<file path="src/rtl/arima_mem_pkg.sv">
// ---------------------------------------------------------------------------
// arima_mem_pkg
// Shared types and defaults for the ARIMA sample-RAM arbiter.
//   arb_state_t : arbiter mode (RUN / DRAIN / LOAD)
//   arb_gnt_t   : one-hot grant vector {ld, wr, rd}
// ---------------------------------------------------------------------------
package arima_mem_pkg;

  localparam int ARB_N_DEF  = 32;
  localparam int ARB_AW_DEF = 11;

  typedef enum logic [1:0] {ST_RUN, ST_DRAIN, ST_LOAD} arb_state_t;

  typedef struct packed {
    logic ld;
    logic wr;
    logic rd;
  } arb_gnt_t;

endpackage

</file>
<file path="src/rtl/rd_valid_pipe.sv">
// ---------------------------------------------------------------------------
// rd_valid_pipe
// Tracks granted reads through the RAM latency and captures read data.
//   clk_i       core clock
//   flush_i     synchronous flush (drops every read in flight)
//   push_i      a read was granted this cycle
//   mem_dout_i  RAM read data, RD_LAT cycles after the address
//   rd_valid_o  one pulse per granted read, RD_LAT cycles after the grant
//   rd_data_o   read data; holds the last returned word between pulses
//   busy_o      at least one read is still in flight
// ---------------------------------------------------------------------------
module rd_valid_pipe #(
  parameter int N      = 32,
  parameter int RD_LAT = 1
) (
  input  logic         clk_i,
  input  logic         flush_i,
  input  logic         push_i,
  input  logic [N-1:0] mem_dout_i,
  output logic         rd_valid_o,
  output logic [N-1:0] rd_data_o,
  output logic         busy_o
);

  logic [RD_LAT-1:0] vld_q, vld_d;
  logic [N-1:0]      data_q;

  always_comb begin
    vld_d    = vld_q << 1;
    vld_d[0] = push_i;
  end

  always_ff @(posedge clk_i) begin
    if (flush_i) begin
      vld_q  <= '0;
      data_q <= '0;
    end else begin
      vld_q <= vld_d;
      if (rd_valid_o) data_q <= mem_dout_i;
    end
  end

  // Gated by the flush so a read whose data would land in a reset cycle
  // never reports valid.
  assign rd_valid_o = vld_q[RD_LAT-1] & ~flush_i;
  assign rd_data_o  = rd_valid_o ? mem_dout_i : data_q;
  assign busy_o     = |vld_q;

endmodule

</file>
<file path="src/rtl/arima_mem_arbiter.sv">
// ---------------------------------------------------------------------------
// arima_mem_arbiter
// Shares the single-port sample RAM between datapath reads, prediction
// write-back and the host loader.  Writes beat reads unless a read has been
// refused MAX_WAIT cycles in a row.  The loader gets exclusive access only
// after all outstanding reads have returned.
//   clk_i / reset_i                   core clock, sync active-high reset
//   rd_req_i rd_addr_i                datapath read request
//   rd_gnt_o rd_valid_o rd_data_o     read grant, return strobe and data
//   wr_req_i wr_addr_i wr_data_i      write-back request, wr_gnt_o grant
//   ld_mode_i                         loader asks for exclusive ownership
//   ld_req_i ld_addr_i ld_data_i      loader write, ld_gnt_o grant
//   ld_ready_o                        arbiter is in LOAD
//   mem_en_o mem_we_o mem_addr_o mem_din_o mem_dout_i   RAM side
// Build option ARIMA_MEM_ARB_STATS_EN adds saturating 16-bit counters
//   rd_cnt_o wr_cnt_o ld_cnt_o stall_cnt_o for the debug display.
// ---------------------------------------------------------------------------
module arima_mem_arbiter
  import arima_mem_pkg::*;
#(
  parameter int N        = ARB_N_DEF,
  parameter int AW       = ARB_AW_DEF,
  parameter int RD_LAT   = 1,
  parameter int MAX_WAIT = 4
) (
  input  logic          clk_i,
  input  logic          reset_i,
  input  logic          rd_req_i,
  input  logic [AW-1:0] rd_addr_i,
  output logic          rd_gnt_o,
  output logic [N-1:0]  rd_data_o,
  output logic          rd_valid_o,
  input  logic          wr_req_i,
  input  logic [AW-1:0] wr_addr_i,
  input  logic [N-1:0]  wr_data_i,
  output logic          wr_gnt_o,
  input  logic          ld_mode_i,
  input  logic          ld_req_i,
  input  logic [AW-1:0] ld_addr_i,
  input  logic [N-1:0]  ld_data_i,
  output logic          ld_gnt_o,
  output logic          ld_ready_o,
  output logic          mem_en_o,
  output logic          mem_we_o,
  output logic [AW-1:0] mem_addr_o,
  output logic [N-1:0]  mem_din_o,
`ifdef ARIMA_MEM_ARB_STATS_EN
  output logic [15:0]   rd_cnt_o,
  output logic [15:0]   wr_cnt_o,
  output logic [15:0]   ld_cnt_o,
  output logic [15:0]   stall_cnt_o,
`endif
  input  logic [N-1:0]  mem_dout_i
);

  localparam int WW = $clog2(MAX_WAIT + 1);
  localparam logic [WW-1:0] WAIT_MAX = WW'(MAX_WAIT);

  arb_state_t    state_q, state_d;
  logic [WW-1:0] wait_q, wait_d;
  arb_gnt_t      gnt;
  logic          rd_busy;

  always_comb begin
    gnt = '0;
    unique case (state_q)
      ST_RUN: begin
        // A loader request takes the cycle even if nobody else gets it.
        if (!ld_mode_i) begin
          if (rd_req_i && (wait_q == WAIT_MAX || !wr_req_i)) gnt.rd = 1'b1;
          else if (wr_req_i)                                 gnt.wr = 1'b1;
        end
      end
      ST_LOAD:  if (ld_mode_i) gnt.ld = ld_req_i;
      default: ;
    endcase
  end

  always_comb begin
    state_d = state_q;
    wait_d  = wait_q;
    unique case (state_q)
      ST_RUN: begin
        if (ld_mode_i) state_d = ST_DRAIN;
        if (gnt.rd || !rd_req_i)  wait_d = '0;
        else if (wait_q != WAIT_MAX) wait_d = wait_q + 1'b1;
      end
      ST_DRAIN: begin
        if (!ld_mode_i)   state_d = ST_RUN;
        else if (!rd_busy) state_d = ST_LOAD;
      end
      ST_LOAD:  if (!ld_mode_i) state_d = ST_RUN;
      default:  state_d = ST_RUN;
    endcase
  end

  always_ff @(posedge clk_i) begin
    if (reset_i) begin
      state_q <= ST_RUN;
      wait_q  <= '0;
    end else begin
      state_q <= state_d;
      wait_q  <= wait_d;
    end
  end

  always_comb begin
    mem_addr_o = '0;
    mem_din_o  = '0;
    if (gnt.rd) begin
      mem_addr_o = rd_addr_i;
    end else if (gnt.wr) begin
      mem_addr_o = wr_addr_i;
      mem_din_o  = wr_data_i;
    end else if (gnt.ld) begin
      mem_addr_o = ld_addr_i;
      mem_din_o  = ld_data_i;
    end
  end

  assign mem_en_o   = |gnt;
  assign mem_we_o   = gnt.wr | gnt.ld;
  assign rd_gnt_o   = gnt.rd;
  assign wr_gnt_o   = gnt.wr;
  assign ld_gnt_o   = gnt.ld;
  assign ld_ready_o = (state_q == ST_LOAD);

  rd_valid_pipe #(
    .N      (N),
    .RD_LAT (RD_LAT)
  ) u_rd_pipe (
    .clk_i      (clk_i),
    .flush_i    (reset_i),
    .push_i     (gnt.rd),
    .mem_dout_i (mem_dout_i),
    .rd_valid_o (rd_valid_o),
    .rd_data_o  (rd_data_o),
    .busy_o     (rd_busy)
  );

`ifdef ARIMA_MEM_ARB_STATS_EN
  logic [15:0] rd_cnt_q, wr_cnt_q, ld_cnt_q, stall_cnt_q;
  logic        stall;

  assign stall = (state_q == ST_RUN) && (rd_req_i || wr_req_i || ld_req_i) && !(|gnt);

  always_ff @(posedge clk_i) begin
    if (reset_i) begin
      rd_cnt_q    <= '0;
      wr_cnt_q    <= '0;
      ld_cnt_q    <= '0;
      stall_cnt_q <= '0;
    end else begin
      if (gnt.rd && rd_cnt_q != 16'hFFFF)    rd_cnt_q    <= rd_cnt_q + 16'd1;
      if (gnt.wr && wr_cnt_q != 16'hFFFF)    wr_cnt_q    <= wr_cnt_q + 16'd1;
      if (gnt.ld && ld_cnt_q != 16'hFFFF)    ld_cnt_q    <= ld_cnt_q + 16'd1;
      if (stall && stall_cnt_q != 16'hFFFF)  stall_cnt_q <= stall_cnt_q + 16'd1;
    end
  end

  assign rd_cnt_o    = rd_cnt_q;
  assign wr_cnt_o    = wr_cnt_q;
  assign ld_cnt_o    = ld_cnt_q;
  assign stall_cnt_o = stall_cnt_q;
`endif

endmodule

</file>
<file path="config.mk">
export PLATFORM = asap7
export DESIGN_NAME = arima_mem_arbiter
export DESIGN_NICKNAME = d
export VERILOG_FILES = /design/src/rtl/arima_mem_pkg.sv /design/src/rtl/rd_valid_pipe.sv /design/src/rtl/arima_mem_arbiter.sv
export SDC_FILE = /design/constraint.sdc
export NUM_CORES = 1
export LEC_CHECK = 0
export BUFFER_PORTS_ARGS = -buffer_cell BUFx2_ASAP7_75t_R
export CAP_MARGIN = 10
export CORE_AREA = 1 1 9.3 10.3
export CORNER = BC
export DETAILED_ROUTE_END_ITERATION = 10
export DIE_AREA = 0 0 10.3 11.3
export PLACE_DENSITY = 0.85
export SLEW_MARGIN = 20
export SYNTH_ARGS = -nofsm -noshare
export SYNTH_HDL_FRONTEND = slang
export SYNTH_SLANG_ARGS = --single-unit
</file>
<file path="constraint.sdc">
# times in ps, capacitances in fF
create_clock -name clk_i -period 430 [get_ports clk_i]
set_clock_uncertainty 20 [all_clocks]
set_input_delay 43 -clock clk_i [delete_from_list [all_inputs] [get_ports clk_i]]
set_output_delay 43 -clock clk_i [all_outputs]
set_load 5 [all_outputs]
</file>
<file path="asap7_excerpts/config.mk">
# Some lines of asap7/config.mk
# A value set with ?= is a default, which the design's own settings replace.
export DONT_USE_CELLS          = *x1p*_ASAP7* *xp*_ASAP7*
export DONT_USE_CELLS          += SDF* ICG*
export PLACE_DENSITY ?= 0.60
export MIN_ROUTING_LAYER       ?= M2
export MIN_CLK_ROUTING_LAYER   ?= M4
export MAX_ROUTING_LAYER       ?= M7
</file>
<file path="asap7_excerpts/tech.lef">
# Some lines of asap7/lef/asap7_tech_1x_201209.lef
LAYER M2
  TYPE ROUTING ;
  DIRECTION HORIZONTAL ;
  WIDTH 0.018 ;
  PITCH 0.045 0.036 ;
END M2
LAYER M3
  TYPE ROUTING ;
  DIRECTION VERTICAL ;
  PITCH 0.036 ;
  WIDTH 0.018 ;
END M3
LAYER M4
  TYPE ROUTING ;
  DIRECTION HORIZONTAL ;
  PITCH 0.048 ;
  WIDTH 0.024 ;
END M4
LAYER M5
  TYPE ROUTING ;
  DIRECTION VERTICAL ;
  PITCH 0.048 ;
  WIDTH 0.024 ;
END M5
LAYER M6
  TYPE ROUTING ;
  DIRECTION HORIZONTAL ;
  PITCH 0.064 ;
  WIDTH 0.032 ;
END M6
LAYER M7
  TYPE ROUTING ;
  DIRECTION VERTICAL ;
  PITCH 0.064 ;
  WIDTH 0.032 ;
  TYPE ROUTING ;
  DIRECTION VERTICAL ;
END M7
# Some lines of asap7/lef/asap7sc7p5t_28_R_1x_220121a.lef
SITE asap7sc7p5t
  CLASS CORE ;
  SIZE 0.054 BY 0.270 ;
END asap7sc7p5t
</file>
<file path="asap7_excerpts/setRC.tcl">
# Some lines of asap7/setRC.tcl
# kohm/um and fF/um, for estimates until the routed wires are extracted.
set_layer_rc -layer M2 -resistance 4.62311E-02 -capacitance 1.84542E-01
set_layer_rc -layer M3 -resistance 3.63251E-02 -capacitance 1.53955E-01
set_layer_rc -layer M4 -resistance 2.03083E-02 -capacitance 1.89434E-01
set_layer_rc -layer M5 -resistance 1.93005E-02 -capacitance 1.71593E-01
set_layer_rc -layer M6 -resistance 1.18619E-02 -capacitance 1.76146E-01
set_layer_rc -layer M7 -resistance 1.25311E-02 -capacitance 1.47030E-01
set_wire_rc -signal -resistance 3.23151E-02 -capacitance 1.73323E-01
set_wire_rc -clock -resistance 5.13971E-02 -capacitance 1.44549E-01
</file>
<file path="asap7_excerpts/cells.lib">
/* Parts of the Liberty data used for synthesis and timing (excerpt, values as in the source).
   Cells: for some kinds of gate, the type with the most total area after synthesis of run 1. Some
   cells of the worst setup path after layout of run 1 are included. Some of that path's arcs have
   their delay table, with only the index points near the path's slews and loads. All files have the
   units and conditions of the first. Everything else is left out. */
/* asap7/lib/NLDM/asap7sc7p5t_AO_RVT_FF_nldm_211120.lib.gz */
library (asap7sc7p5t_AO_RVT_FF_nldm_211120) {
  delay_model : table_lookup;
  capacitive_load_unit (1,ff);
  leakage_power_unit : "1pW";
  time_unit : "1ps";
  voltage_unit : "1V";
  input_threshold_pct_fall : 50;
  input_threshold_pct_rise : 50;
  nom_temperature : 0;
  nom_voltage : 0.77;
  output_threshold_pct_fall : 50;
  output_threshold_pct_rise : 50;
  slew_lower_threshold_pct_fall : 10;
  slew_lower_threshold_pct_rise : 10;
  slew_upper_threshold_pct_fall : 90;
  slew_upper_threshold_pct_rise : 90;
  operating_conditions (PVT_0P77V_0C) {
    process : 1;
    temperature : 0;
    voltage : 0.77;
  }
  cell (AO22x1_ASAP7_75t_R) {
    area : 0.13122;
    leakage_power () {
      value : 71.8776;
    }
    pin (Y) {
      direction : output;
      function : "(A1 * A2) + (B1 * B2)";
    }
    pin (A1) {
      direction : input;
      capacitance : 0.415121;
    }
    pin (A2) {
      direction : input;
      capacitance : 0.451093;
    }
    pin (B1) {
      direction : input;
      capacitance : 0.439486;
    }
    pin (B2) {
      direction : input;
      capacitance : 0.466129;
    }
  }
}
/* asap7/lib/NLDM/asap7sc7p5t_INVBUF_RVT_FF_nldm_220122.lib.gz */
library (asap7sc7p5t_INVBUF_RVT_FF_nldm_211120) {
  lu_table_template (delay_template_7x7_x1) {
    variable_1 : input_net_transition;
    variable_2 : total_output_net_capacitance;
  }
  cell (BUFx2_ASAP7_75t_R) {
    area : 0.0729;
    pin (Y) {
      direction : output;
      function : "A";
      timing () {
        related_pin : "A";
        timing_sense : positive_unate;
        timing_type : combinational;
        cell_fall (delay_template_7x7_x1) {
          index_1 ("5, 10, 20");
          index_2 ("1.44, 2.88, 5.76");
          values ( \
            "13.3951, 15.6055, 19.421", \
            "15.033, 17.2451, 21.0313", \
            "18.1586, 20.3794, 24.1683" \
          );
        }
      }
    }
    pin (A) {
      direction : input;
      capacitance : 0.577042;
    }
  }
  cell (INVx2_ASAP7_75t_R) {
    area : 0.05832;
    pin (Y) {
      direction : output;
      function : "!A";
      timing () {
        related_pin : "A";
        timing_sense : negative_unate;
        timing_type : combinational;
        cell_rise (delay_template_7x7_x1) {
          index_1 ("20, 40");
          index_2 ("2.88, 5.76, 11.52");
          values ( \
            "11.2629, 15.8389, 23.4689", \
            "14.9511, 21.1601, 30.3434" \
          );
        }
      }
    }
    pin (A) {
      direction : input;
      capacitance : 1.32045;
    }
  }
}
/* asap7/lib/NLDM/asap7sc7p5t_SIMPLE_RVT_FF_nldm_211120.lib.gz */
library (asap7sc7p5t_SIMPLE_RVT_FF_nldm_250407) {
  lu_table_template (delay_template_7x7) {
    variable_1 : input_net_transition;
    variable_2 : total_output_net_capacitance;
  }
  cell (AND2x2_ASAP7_75t_R) {
    area : 0.08748;
    cell_leakage_power : 91.3895;
    leakage_power () {
      value : 91.3895;
    }
    pin (Y) {
      direction : output;
      function : "(A * B)";
    }
    pin (A) {
      direction : input;
      capacitance : 0.565527;
    }
    pin (B) {
      direction : input;
      capacitance : 0.577011;
    }
  }
  cell (NOR2x1_ASAP7_75t_R) {
    area : 0.08748;
    pin (Y) {
      direction : output;
      function : "(!A * !B)";
      timing () {
        related_pin : "A";
        timing_sense : negative_unate;
        timing_type : combinational;
        cell_fall (delay_template_7x7) {
          index_1 ("5, 10, 20");
          index_2 ("0.72, 1.44, 2.88");
          values ( \
            "6.96654, 8.75091, 12.1944", \
            "8.47459, 10.2766, 13.7406", \
            "10.7685, 13.0528, 16.8839" \
          );
        }
      }
    }
    pin (A) {
      direction : input;
      capacitance : 1.08944;
    }
    pin (B) {
      direction : input;
      capacitance : 1.10419;
    }
  }
}
/* asap7/lib/NLDM/asap7sc7p5t_SEQ_RVT_FF_nldm_220123.lib */
library (asap7sc7p5t_SEQ_RVT_FF_nldm_220123) {
  lu_table_template (delay_template_7x7) {
    variable_1 : input_net_transition;
    variable_2 : total_output_net_capacitance;
  }
  cell (DFFHQNx1_ASAP7_75t_R) {
    area : 0.2916;
    leakage_power () {
      value : 150.698;
    }
    pin (QN) {
      direction : output;
      function : "IQN";
      timing () {
        related_pin : "CLK";
        timing_sense : non_unate;
        timing_type : rising_edge;
        cell_fall (delay_template_7x7) {
          index_1 ("20, 40, 80");
          index_2 ("2.88, 5.76, 11.52");
          values ( \
            "45.8049, 54.6668, 69.46", \
            "49.7248, 58.5865, 73.3693", \
            "54.8955, 63.7651, 78.5317" \
          );
        }
      }
    }
    pin (CLK) {
      direction : input;
      capacitance : 0.52201;
    }
    pin (D) {
      direction : input;
      capacitance : 0.62135;
    }
    ff (IQN,IQNN) {
      clocked_on : "CLK";
      next_state : "!D";
    }
  }
}
</file>
---- Use of the excerpt's cells after synthesis of run 1 ----
cells by type
  cell              number  total area (µm²)
  DFFHQNx1          38      11.081
  AO22x1            32      4.199
  AND2x2            34      2.974
  NOR2x1            34      2.974
  BUFx2             14      1.021
  INVx2             2       0.117
  other types (17)  86      8.967
  total             240     31.332

---- Worst setup path after layout of run 1, arc by arc ----
Loads are pin plus wire capacitance. Wire resistance can move a delay away from a plain table lookup.
start of the path
  kind .................................... flip-flop to output port
  clock arrival at the launching flip-flop .. 36.9 ps
arcs
  cell      arc      transitions  wire delay to the input (ps)  input slew (ps)  fanout  output load (fF)  arc delay (ps)
  DFFHQNx1  CLK->QN  rise->fall   0.0                           22.5             3       4.23              50.3
  INVx2     A->Y     fall->rise   0.1                           32.4             3       2.94              13.6
  NOR2x1    A->Y     rise->fall   0.1                           16.6             3       2.06              13.7
  AND3x1    C->Y     fall->fall   0.1                           20.6             46      27.98             77.8
  AO222x2   C1->Y    fall->fall   2.4                           150.1            1       0.59              56.4
  BUFx2     A->Y     fall->fall   0.0                           12.2             1       5.37              20.8
at the end point
  data arrival time ....................... 272.9 ps
  required time ........................... 367.0 ps
  setup slack ............................. 94.1 ps

==> summary.md, run 1 <==
| Metric | Value |
|---|---|
| Status | `completed` |
| DR DRC count | `0` |
| Starting Density | `between 40% and 50%` |
| Maximum VDD drop | `1.79 mV` |
| Max Cap Viol | `0` |
| Fmax | `2.98 GHz` |
| Switch Pwr | `0.0000872 W` |
| Wirelength per Cell | `2.00 µm` |
| Die Wd | `10.3 µm` |
| Clk pwr share | `22.5%` |
| Seq/Total Area, Yosys | `35.4%` |
| Die Area | `116 µm²` |
| Final Hold Viols | `0` |
| Sinks on Clock Net | `38` |
| Synth warnings | `1` |
| Final Slew Violations | `0` |
| DR iter-0 viols | `approximately 130` |
| Setup TNS | `0 ps` |
| Htree depth | `2` |
| Top cells by area, synth | `DFFHQNx1 35%, AO22x1 13%, AND2x2 9.5%` |
| GPL Wtd Cong | `0.570` |
| Row cnt | `34` |
| Clock Tree Buf Depth | `2` |
| Gr usage total | `10.2%` |
| Placed Area | `47.3 µm²` |
| CP Max Fanout | `46` |
| Hold path depth | `2` |
| # port buffers | `216` |
| Root Driver | `BUFx2` |
| Hold WS | `3.47 ps` |
| Share of cells above drive strength 1 | `between 60% and 70%` |
| Reg-to-reg endpoint | `u_rd_pipe.data_q[17]` |
| Worst EP arrival | `273 ps` |
| Drt pass-1 iters | `4` |
| Largest net degree at the start of global routing | `47` |
| Vias | `3288` |
| Crit path launch | `state_q[0]` |
| Core area | `between 70 and 80 µm²` |
| IO Pins | `217` |
| Hold buffer count at CTS | `0` |
| PD cells | `6030 nW/µm²` |
| Final min period | `336 ps` |
| Final period utilization | `78.1%` |
| Detail Route Antenna Nets | `0` |
| Synth cell types | `23` |
| Vias in the first global route | `3151` |
| Crit end category | `output port` |
| Antenna diode count | `0` |
| FF-to-FF path depth | `5` |
| Pleak | `30.5 nW` |
| Worst Hold End | `state_q[0]` |
| Remaining Overflow, GRT | `0` |
| Mean post-synth cell area | `0.131 µm²` |
| Mapped Area | `31.3 µm²` |
| Nets | `577` |
| First-pass GRT wire length | `1520 µm` |
| Worst min path class | `in2reg` |
| Cts bufs inserted | `5` |
| Finished layout cell area | `47.9 µm²` |
| TritonCTS clock tree | `built` |
| RSZ-0062 raised after global routing | `no` |
| Clock-pin slew on the worst setup and hold paths | `~23 ps` |
| Comb pwr share | `29.9%` |
| Vias/cell | `6.45` |
| Area delta synth->final | `52.9%` |
| Post-CTS Setup Inserts | `0` |
| Drt total wl | `1020 µm` |
| Yosys top cell by area | `DFFHQNx1` |
| P_int | `0.000201 W` |
| Setup violators final | `0` |
| Die H | `11.3 µm` |
| Post-Synthesis Cells | `240` |
| Hold_sp | `ld_mode_i` |
| Worst endpoint required time | `between 300 and 400 ps` |
| Sequential power share | `47.6%` |
| Clock latency on the worst-skew pair | `37 ps` |
| RR Startpoint | `u_rd_pipe.busy_o` |
| Syn_nets | `375` |
| Most common cell after layout, fill and taps aside | `BUFx2` |
| #FFs+latches synth | `38` |
| Path type of the worst setup path | `reg2out` |
| Most frequent cells in the layout | `221 x BUFx2, 38 x DFFHQNx1, 34 x AO21x1, 34 x AND2x2, 33 x NOR2x1` |
| Synth top area share | `between 30 and 40%` |
| Net Sw Frac | `30.2%` |
| Worst setup SP type | `register` |
| Max_slew headroom | `42.6%` |
| Post-cts resize count | `0` |
| DP HPWL | `between 800 and 900 µm` |
| FF-to-FF setup slack | `~190 ps` |
| Worst Tran Pin Value | `184 ps` |
==> Yosys cell counts, drive strengths merged <==
library cell,count
AND4,4
AO222,11
AO21,34
OA211,5
AND2,34
OR3,4
AO22,32
NOR2,35
OR2,4
BUF,22
AOI211,2
NAND2,3
INV,7
DFFHQN,38
AND5,1
AND3,3
AO32,1
==> per-stage QoR <==
step | util (%) | setup WS (ps) | power, W | cells
2_1_floorplan | - | 190 | 0.000189 | 240
3_3_place_gp | 62.4 | 142 | 0.000229 | 503
4_1_cts | 63.1 | 94.9 | 0.000290 | 510
3_5_place_dp | 62.4 | 138 | 0.000229 | 503
5_1_grt | 63.1 | 81.3 | 0.000296 | 510
6_report | 63.1 | 94.1 | 0.000289 | 510
==> flip-flops by register name (all words and copies together) (netlist names) <==
signal	count
u_rd_pipe.busy_o	1
state_q	2
wait_q	3
u_rd_pipe.data_q	32
==> logic make-up after synthesis <==
| logic type | count (synthesis) | synth area share (%) |
|---|---|---|
| buf+inv | 29 | 7.03 |
| simple gates | 88 | 25.2 |
| compound gates | 85 | 32.4 |
| flops | 38 | 35.4 |
==> power groups by stage <==
| stage | logic, W | registers [W] | clock network (W) |
|---|---|---|---|
| 4_1_cts | 0.0000864 | 0.000138 | 0.0000661 |
| 6_report | 0.0000863 | 0.000138 | 0.0000649 |
| 5_1_grt | 0.0000892 | 0.000138 | 0.0000695 |
| 3_3_place_gp | 0.0000856 | 0.000143 | 0 |
| 2_1_floorplan | 0.0000466 | 0.000143 | 0 |
| 3_5_place_dp | 0.0000862 | 0.000143 | 0 |
==> worst max path at each step <==
stage	endpoint	cells past startpoint	slack (ps)
3_5_place_dp	mem_addr_o[2]	5	138
3_3_place_gp	mem_addr_o[2]	5	142
6_report	mem_addr_o[2]	5	94
2_1_floorplan	mem_addr_o[7]	6	190
5_1_grt	mem_addr_o[1]	5	81
4_1_cts	mem_addr_o[2]	5	95
==> cell type report <==
type                       instances  area (µm²)
timing repair buffer             217        15.8
sequential                        38        11.1
clock buffer                       6       0.481
tap                               68        1.98
inverter                           7       0.335
fill                             424        27.9
multi-input combinational        173        18.1
clock inverter                     1      0.0729
==> metal layers <==
metal | global-route usage (%) | share of wire, % | routed length, µm
M7 | 0 | 0 | 0
M6 | 0 | 0 | 0
M5 | 4.50 | 7.5 | 77
M4 | 7.02 | 19 | 193
M3 | 17.8 | 39 | 401
M2 | 21.3 | 34 | 349
==> worst max-delay path, stage by stage, from the launching register on <==
cell	delay [ps]
DFFHQNx1	50
INVx2	14
NOR2x1	14
AND3x1	78
AO222x2	56
BUFx2	21
Note: power is estimated with default switching activity, not from simulation.
==> run 2: changes to the inputs <==
--- a/config.mk
+++ b/config.mk
@@ -7,11 +7,11 @@
 export LEC_CHECK = 0
 export BUFFER_PORTS_ARGS = -buffer_cell BUFx2_ASAP7_75t_R
 export CAP_MARGIN = 10
-export CORE_AREA = 1 1 9.3 10.3
+export CORE_AREA = 1 1 10 11.1
 export CORNER = BC
 export DETAILED_ROUTE_END_ITERATION = 10
-export DIE_AREA = 0 0 10.3 11.3
-export PLACE_DENSITY = 0.85
+export DIE_AREA = 0 0 11 12.1
+export PLACE_DENSITY = 0.77
 export SLEW_MARGIN = 20
 export SYNTH_ARGS = -nofsm -noshare
 export SYNTH_HDL_FRONTEND = slang
==> constraint.sdc (replaced) <==
# times in ps, capacitances in fF
create_clock -name clk_i -period 290 [get_ports clk_i]
set_clock_uncertainty 20 [all_clocks]
set_input_delay 29 -clock clk_i [delete_from_list [all_inputs] [get_ports clk_i]]
set_output_delay 29 -clock clk_i [all_outputs]
set_load 5 [all_outputs]
==> run 2 against run 1 <==
Net effect: register-to-register slack lost 100 ps; hold slack gained 0.79 ps; sequential cell count is the same; routed wire length grew 6.0%; non-clock buffer count grew 44; clock power grew 110%; critical path depth grew 1; die area grew 14%; clock-buffer cell count grew 1; combinational power grew 66%; core utilization shrank 5.1 points; largest cell class is now non-clock buffers; highest routed layer unchanged.
==> summary.md, run 2 (synthesis results as in run 1) <==
| Metric | Value |
|---|---|
| Status | `completed` |
| Drt pass-1 iters | `3` |
| Share of cells above drive strength 1 | `67.5%` |
| Fmax | `3.55 GHz` |
| CP cell instances | `NAND2x2 -> NOR2x2 -> OA211x2 -> BUFx6f -> AO222x2 -> BUFx2` |
| CP max stage delay | `49 ps` |
| Top reg by flops | `u_rd_pipe.data_q` |
| Sinks on Clock Net | `38` |
| Worst min path class | `in2reg` |
| Final non-filler cell total | `560` |
| Final Hold Viols | `0` |
| Die Wd | `11 µm` |
| Remaining Overflow, GRT | `0` |
| Drt total wl | `1080 µm` |
| Worst endpoint required time | `241 ps` |
| Starting Density | `35.0%` |
| Final Core Density | `58.0%` |
| DR WL M4 | `200 µm` |
| Max Cap Viol | `0` |
| FF-to-FF setup slack | `88 ps` |
| Detail Route Antenna Nets | `0` |
| Max reg flops | `32` |
| Vias in the first global route | `3383` |
| Area delta synth->final | `65.9%` |
| Sequential power share | `42.3%` |
| Core area | `89.6 µm²` |
| Row cnt | `37` |
| Finished layout cell area | `52.0 µm²` |
| Gr usage total | `9.57%` |
| Largest net degree at the start of global routing | `47` |
| Most common cell after layout, fill and taps aside | `BUFx2` |
| DR iter-0 viols | `62` |
| Worst setup SP type | `register` |
| Placed Area | `around 48 µm²` |
| First-pass GRT wire length | `1670 µm` |
| Slowest CP cell | `DFFHQNx2` |
| # port buffers | `216` |
| Nets | `between 600 and 700` |
| Clock Tree Buf Depth | `2` |
| TritonCTS clock tree | `built` |
| Pleak | `33.8 nW` |
| Most frequent cells in the layout | `255 x BUFx2, 37 x DFFHQNx1, 34 x AO21x1` |
| Wirelength per Cell | `just under 2 µm` |
| PD cells | `between 9000 and 10000 nW/µm²` |
| Setup TNS | `0 ps` |
| Comb pwr share | `about 30%` |
| Hold path depth | `3` |
| IO Pins | `217` |
| Htree depth | `2` |
| GPL Wtd Cong | `0.556` |
| Path type of the worst setup path | `reg2out` |
| Crit end category | `output port` |
| Top Metal Used | `M5` |
| Net Sw Frac | `27.9%` |
| DR DRC count | `0` |
| RSZ-0062 raised after global routing | `no` |
| Worst Tran Pin Value | `77.7 ps` |
| Clk pwr share | `27.9%` |
| DP HPWL | `866 µm` |
| CP Max Fanout | `33` |
| Post-Place Cells | `~510` |
| Clock latency on the worst-skew pair | `37 ps` |
| Vias | `3383` |
| Final period utilization | `a little over nine tenths` |
| Root Driver | `BUFx2` |
| Vias/cell | `6.04` |
| Max_slew headroom | `75.7%` |
| FF-to-FF path depth | `5` |
| Antenna diode count | `0` |
| Largest delay contributor family on the critical path | `compound AO/OA/AOI/OAI gates` |
| Die H | `12.1 µm` |
| DR WL M3 | `460 µm` |
| Switch Pwr | `between 0.0001 and 0.00015 W` |
| Die Area | `133 µm²` |
| WP depth | `6` |
| P_int | `0.000346 W` |
| Final min period | `282 ps` |
| M2 WL | `roughly 370 µm` |
| Cts bufs inserted | `5` |
| Maximum VDD drop | `2.60 mV` |
| Clock-pin slew on the worst setup and hold paths | `24 ps` |
| Setup violators final | `0` |
| Final Slew Violations | `0` |
| CP Buf/Inv Count | `2` |
| Worst EP arrival | `between 200 and 250 ps` |
| Regs by FF count | `u_rd_pipe.data_q x32, wait_q x3, state_q x2` |
## run 2: changes by cell type in the layout (fill, tap and decap cells not counted), sizes merged
| cell | previous run | this run |
|---|---|---|
| INV | 8 | 7 |
| BUF | 223 | 268 |
## run 2: tightest hold or removal path: stages
cell	delay, ps
BUFx2	13
INVx1	17
AND3x1	16
## run 2: power groups by stage
| stage | sequential [W] | combinational (W) | clock (W) |
|---|---|---|---|
| detailed placement | 0.000212 | 0.000129 | 0 |
| floorplan | 0.000212 | 0.0000690 | 0 |
| finish | 0.000203 | 0.000143 | 0.000134 |
| global route | 0.000203 | 0.000148 | 0.000140 |
| CTS | 0.000203 | 0.000142 | 0.000135 |
| global placement | 0.000212 | 0.000128 | 0 |
## run 2: area by class of cell
| cell class | count | area (µm²) |
|---|---|---|
| fill | 454 | 37.6 |
| inverter | 7 | 0.335 |
| timing repair buffer | 261 | 19.4 |
| tap | 74 | 2.16 |
| multi-input combinational | 173 | 18.2 |
| clock buffer | 7 | 0.831 |
| sequential | 38 | 11.1 |
## run 2: final timing paths
path,start,end
hold reg to reg,u_rd_pipe.busy_o,state_q[0]
hold / removal,reset_i,u_rd_pipe.busy_o
setup reg to reg,u_rd_pipe.busy_o,u_rd_pipe.data_q[19]
setup / recovery,state_q[1],mem_addr_o[2]
## run 2: repair_timing
action,4_1_cts,5_1_grt
pin swaps,0,1
setup buffers,4,2
hold endpoints to repair,34,0
gates resized for setup,1,4
gates cloned,0,0
hold buffers,34,0
setup endpoints to repair,18,38
## run 2: per-layer routing
metal,vias up,track usage [%]
M7,-,0
M6,0,0
M5,0,2.96
M4,66,6.56
M3,308,18.0
M2,1651,19.6
M1,1358,-
## run 2: through the flow
stage | total power (W) | hold slack, ps | setup slack (ps)
2_1_floorplan | 0.000281 | 9.13 | 63.6
3_3_place_gp | 0.000340 | 28.1 | 41.0
3_5_place_dp | 0.000341 | 28.9 | 36.6
4_1_cts | 0.000480 | 2.26 | 0.915
5_1_grt | 0.000492 | 3.33 | 0.0183
6_report | 0.000480 | 4.25 | 8.36
==> run 3: changes to the inputs <==
--- a/config.mk
+++ b/config.mk
@@ -5,13 +5,14 @@
 export SDC_FILE = /design/constraint.sdc
 export NUM_CORES = 1
 export LEC_CHECK = 0
+export ABC_AREA = 1
 export BUFFER_PORTS_ARGS = -buffer_cell BUFx2_ASAP7_75t_R
 export CAP_MARGIN = 10
-export CORE_AREA = 1 1 10 11.1
+export CORE_AREA = 1 1 10.2 11.4
 export CORNER = BC
 export DETAILED_ROUTE_END_ITERATION = 10
-export DIE_AREA = 0 0 11 12.1
-export PLACE_DENSITY = 0.77
+export DIE_AREA = 0 0 11.2 12.4
+export PLACE_DENSITY = 0.78
 export SLEW_MARGIN = 20
 export SYNTH_ARGS = -nofsm -noshare
 export SYNTH_HDL_FRONTEND = slang
==> run 3 against run 2 <==
Net effect: setup slack improved by 1.2 ps; critical path depth increased by 1; design area increased by 7.5%; clock-buffer cell count increased by 1; synthesized area increased by 10%; die area increased by 4.3%; fmax increased by 0.43%; critical path type unchanged; critical endpoint is now mem_din_o[1]; highest routed layer unchanged.
==> summary.md, run 3 <==
| Metric | Value |
|---|---|
| Status | `completed` |
| Drt total wl | `1050 µm` |
| Simple logic cell fraction of the synthesized area | `around 31%` |
| Die Area | `139 µm²` |
| Reg-to-reg endpoint | `u_rd_pipe.data_q[18]` |
| Share of cells above drive strength 1 | `between 50% and 60%` |
| Max Cap Viol | `0` |
| Row cnt | `38` |
| CP cell instances | `NAND2x2 -> OAI21x1 -> NAND2x2 -> BUFx4f -> AND3x1 -> AO21x1 -> BUFx2` |
| IO Pins | `217` |
| Syn_nets | `433` |
| Post-Place Cells | `about 580` |
| Final Hold Viols | `0` |
| Synth cell types | `22` |
| Worst EP arrival | `231 ps` |
| Largest net degree at the start of global routing | `33` |
| Vias | `3649` |
| Seq/Total Area, Yosys | `32.0%` |
| Final period utilization | `a little over nine tenths` |
| PD cells | `9560 nW/µm²` |
| #FFs+latches synth | `38` |
| CP Max Fanout | `27` |
| Mapped Area | `34.6 µm²` |
| Final Slew Violations | `0` |
| Drt pass-1 iters | `2` |
| Cts bufs inserted | `5` |
| DP HPWL | `roughly 870 µm` |
| Sinks on Clock Net | `38` |
| Critical Path Most Common Cell | `NAND2x2` |
| Sequential power share | `38.4%` |
| Pleak | `38.4 nW` |
| Worst setup SP type | `register` |
| Post-synthesis adder-cell area fraction | `0%` |
| Area of the multi-input gates | `between 20 and 25 µm²` |
| Synth Flop Type | `DFFHQNx1` |
| Sequential cell area | `between 10 and 15 µm²` |
| Area delta synth->final | `61.6%` |
| RSZ-0062 raised after global routing | `no` |
| Final min period | `280 ps` |
| Final non-filler cell total | `625` |
| Crit end category | `output port` |
| Fmax | `3.57 GHz` |
| Detail Route Antenna Nets | `0` |
| Fill count | `481` |
| Top cells by area, synth | `DFFHQNx1 32%, AO21x1 16%, AND2x2 10%` |
| Path type of the worst setup path | `reg2out` |
| Worst min path class | `in2reg` |
| Max_slew headroom | `79.4%` |
| Hold_sp | `mem_dout_i[20]` |
| Antenna diode count | `0` |
| Most frequent cells after synthesis | `64 x AO21x1, 41 x AND2x2, 39 x NOR2x1, 38 x DFFHQNx1, 31 x AND3x1` |
| First-pass GRT wire length | `1620 µm` |
| Clock latency on the worst-skew pair | `38 ps` |
| TritonCTS clock tree | `built` |
| Die H | `around 12 µm` |
| Setup TNS | `0 ps` |
| Largest family of logic cells by synthesized area | `simple AND/OR/NAND/NOR gates` |
| Clk pwr share | `31.5%` |
| Die Wd | `11.2 µm` |
| Max reg flops | `32` |
| Vias/cell | `5.84` |
| Most common cell after layout, fill and taps aside | `BUFx2` |
| RR Startpoint | `u_rd_pipe.busy_o` |
| Root Driver | `BUFx2` |
| Hold path depth | `4` |
| FF-to-FF path depth | `5` |
| Remaining Overflow, GRT | `0` |
| Wirelength per Cell | `1.68 µm` |
| GPL Wtd Cong | `about 0.66` |
| CP max stage delay | `between 50 and 60 ps` |
| Most frequent cells in the layout | `257 x BUFx2, 64 x AO21x1, 40 x AND2x2` |
| Clock-pin slew on the worst setup and hold paths | `about 26 ps` |
| Yosys top cell by area | `DFFHQNx1` |
| Clock Tree Buf Depth | `2` |
| Mean post-synth cell area | `around 0.12 µm²` |
| # port buffers | `between 200 and 250` |
| Regs by FF count | `u_rd_pipe.data_q x32, wait_q x3, state_q x2` |
| Vias in the first global route | `around 3.7k` |
| Comb pwr share | `30.2%` |
| Starting Density | `around 37%` |
| Htree depth | `2` |
| Top reg by flops | `u_rd_pipe.data_q` |
| Synth warnings | `1` |
| Net Sw Frac | `28.3%` |
| P_int | `0.000383 W` |
| Worst endpoint required time | `241 ps` |
| Gr usage total | `8.94%` |
| Core area | `approximately 94 µm²` |
| Fraction of registers with async set/reset | `0%` |
| Worst Tran Pin Value | `66.0 ps` |
| DR iter-0 viols | `33` |
| Synth top area share | `32.0%` |
| Post-synthesis xor/xnor area fraction | `0%` |
| FF-to-FF setup slack | `~98 ps` |
| Count leader, synth | `AO21x1` |
| Switch Pwr | `between 0.00015 and 0.0002 W` |
| Slowest CP cell | `DFFHQNx2` |
| Worst Hold End | `u_rd_pipe.data_q[20]` |
| Post-Synthesis Cells | `slightly below 300` |
| Nets | `683` |
| DR DRC count | `0` |
| Setup violators final | `0` |
| Post-synthesis compound-gate area fraction | `28.4%` |
| Maximum VDD drop | `~3.7 mV` |
[run 3: final cells by class]
type	instances	area share [%]
clock buffer	8	2.06
inverter	21	1.72
multi-input combinational	217	37.0
sequential	38	19.9
tap	76	3.97
timing repair buffer	265	35.3
[run 3: critical path, delay by kind of cell (launching register included)]
kind,cells,cell delay [ps]
AND/OR/NAND/NOR,3,60
flip-flops,1,52
buffers and inverters,2,49
AO/OA/AOI/OAI,2,26
[run 3: routing by layer]
| metal | track usage, % | wire (µm) |
|---|---|---|
| M2 | 16.4 | 333 |
| M3 | 16.3 | 438 |
| M4 | 7.64 | 202 |
| M5 | 4.10 | 73 |
| M6 | 0 | 0 |
| M7 | 0 | 0 |
[run 3: power by group through the flow]
| stage | sequential, W | clock (W) | combinational (W) |
|---|---|---|---|
| 6_report | 0.000205 | 0.000168 | 0.000161 |
| 5_1_grt | 0.000205 | 0.000175 | 0.000167 |
| 4_1_cts | 0.000206 | 0.000171 | 0.000158 |
| 3_5_place_dp | 0.000213 | 0 | 0.000146 |
| 3_3_place_gp | 0.000213 | 0 | 0.000145 |
| 2_1_floorplan | 0.000213 | 0 | 0.0000846 |
[run 3: through the flow]
step | power, W | util, % | hold WS (ps) | setup slack [ps] | cell area [µm²]
after global placement | 0.000358 | 54.9 | 20.8 | 45.0 | 51.4
after floorplan | 0.000297 | - | 4.26 | 66.6 | 34.6
after CTS | 0.000534 | 59.0 | 0.328 | 2.24 | 55.2
final | 0.000534 | 59.7 | 8.40 | 9.58 | 55.9
after detailed placement | 0.000360 | 54.9 | 21.7 | 41.1 | 51.4
after global routing | 0.000547 | 59.7 | 6.69 | 0.383 | 55.9
[run 3: cells by family (layout without fill, tap and decap cells)]
group | Yosys count | count (layout)
AOI/OAI and AO/OA | 96 | 96
buffers and inverters | 43 | 294
DFF | 38 | 38
and+or+nand+nor | 121 | 121
[run 3: worst max path at each step]
stage | from | to
finish | wait_q[0] | mem_din_o[1]
global route | wait_q[0] | mem_din_o[7]
CTS | wait_q[0] | mem_addr_o[6]
detailed placement | wait_q[0] | mem_din_o[7]
global placement | wait_q[0] | mem_din_o[11]
floorplan | wait_q[0] | mem_addr_o[0]
[run 3: what timing repair did]
action / in CTS / in global routing
hold endpoints to repair: 36 / 1
hold buffers: 35 / 1
resized for setup: 3 / 3
pin swaps: 0 / 1
endpoints found under the setup margin: 28 / 37
setup buffers: 0 / 5
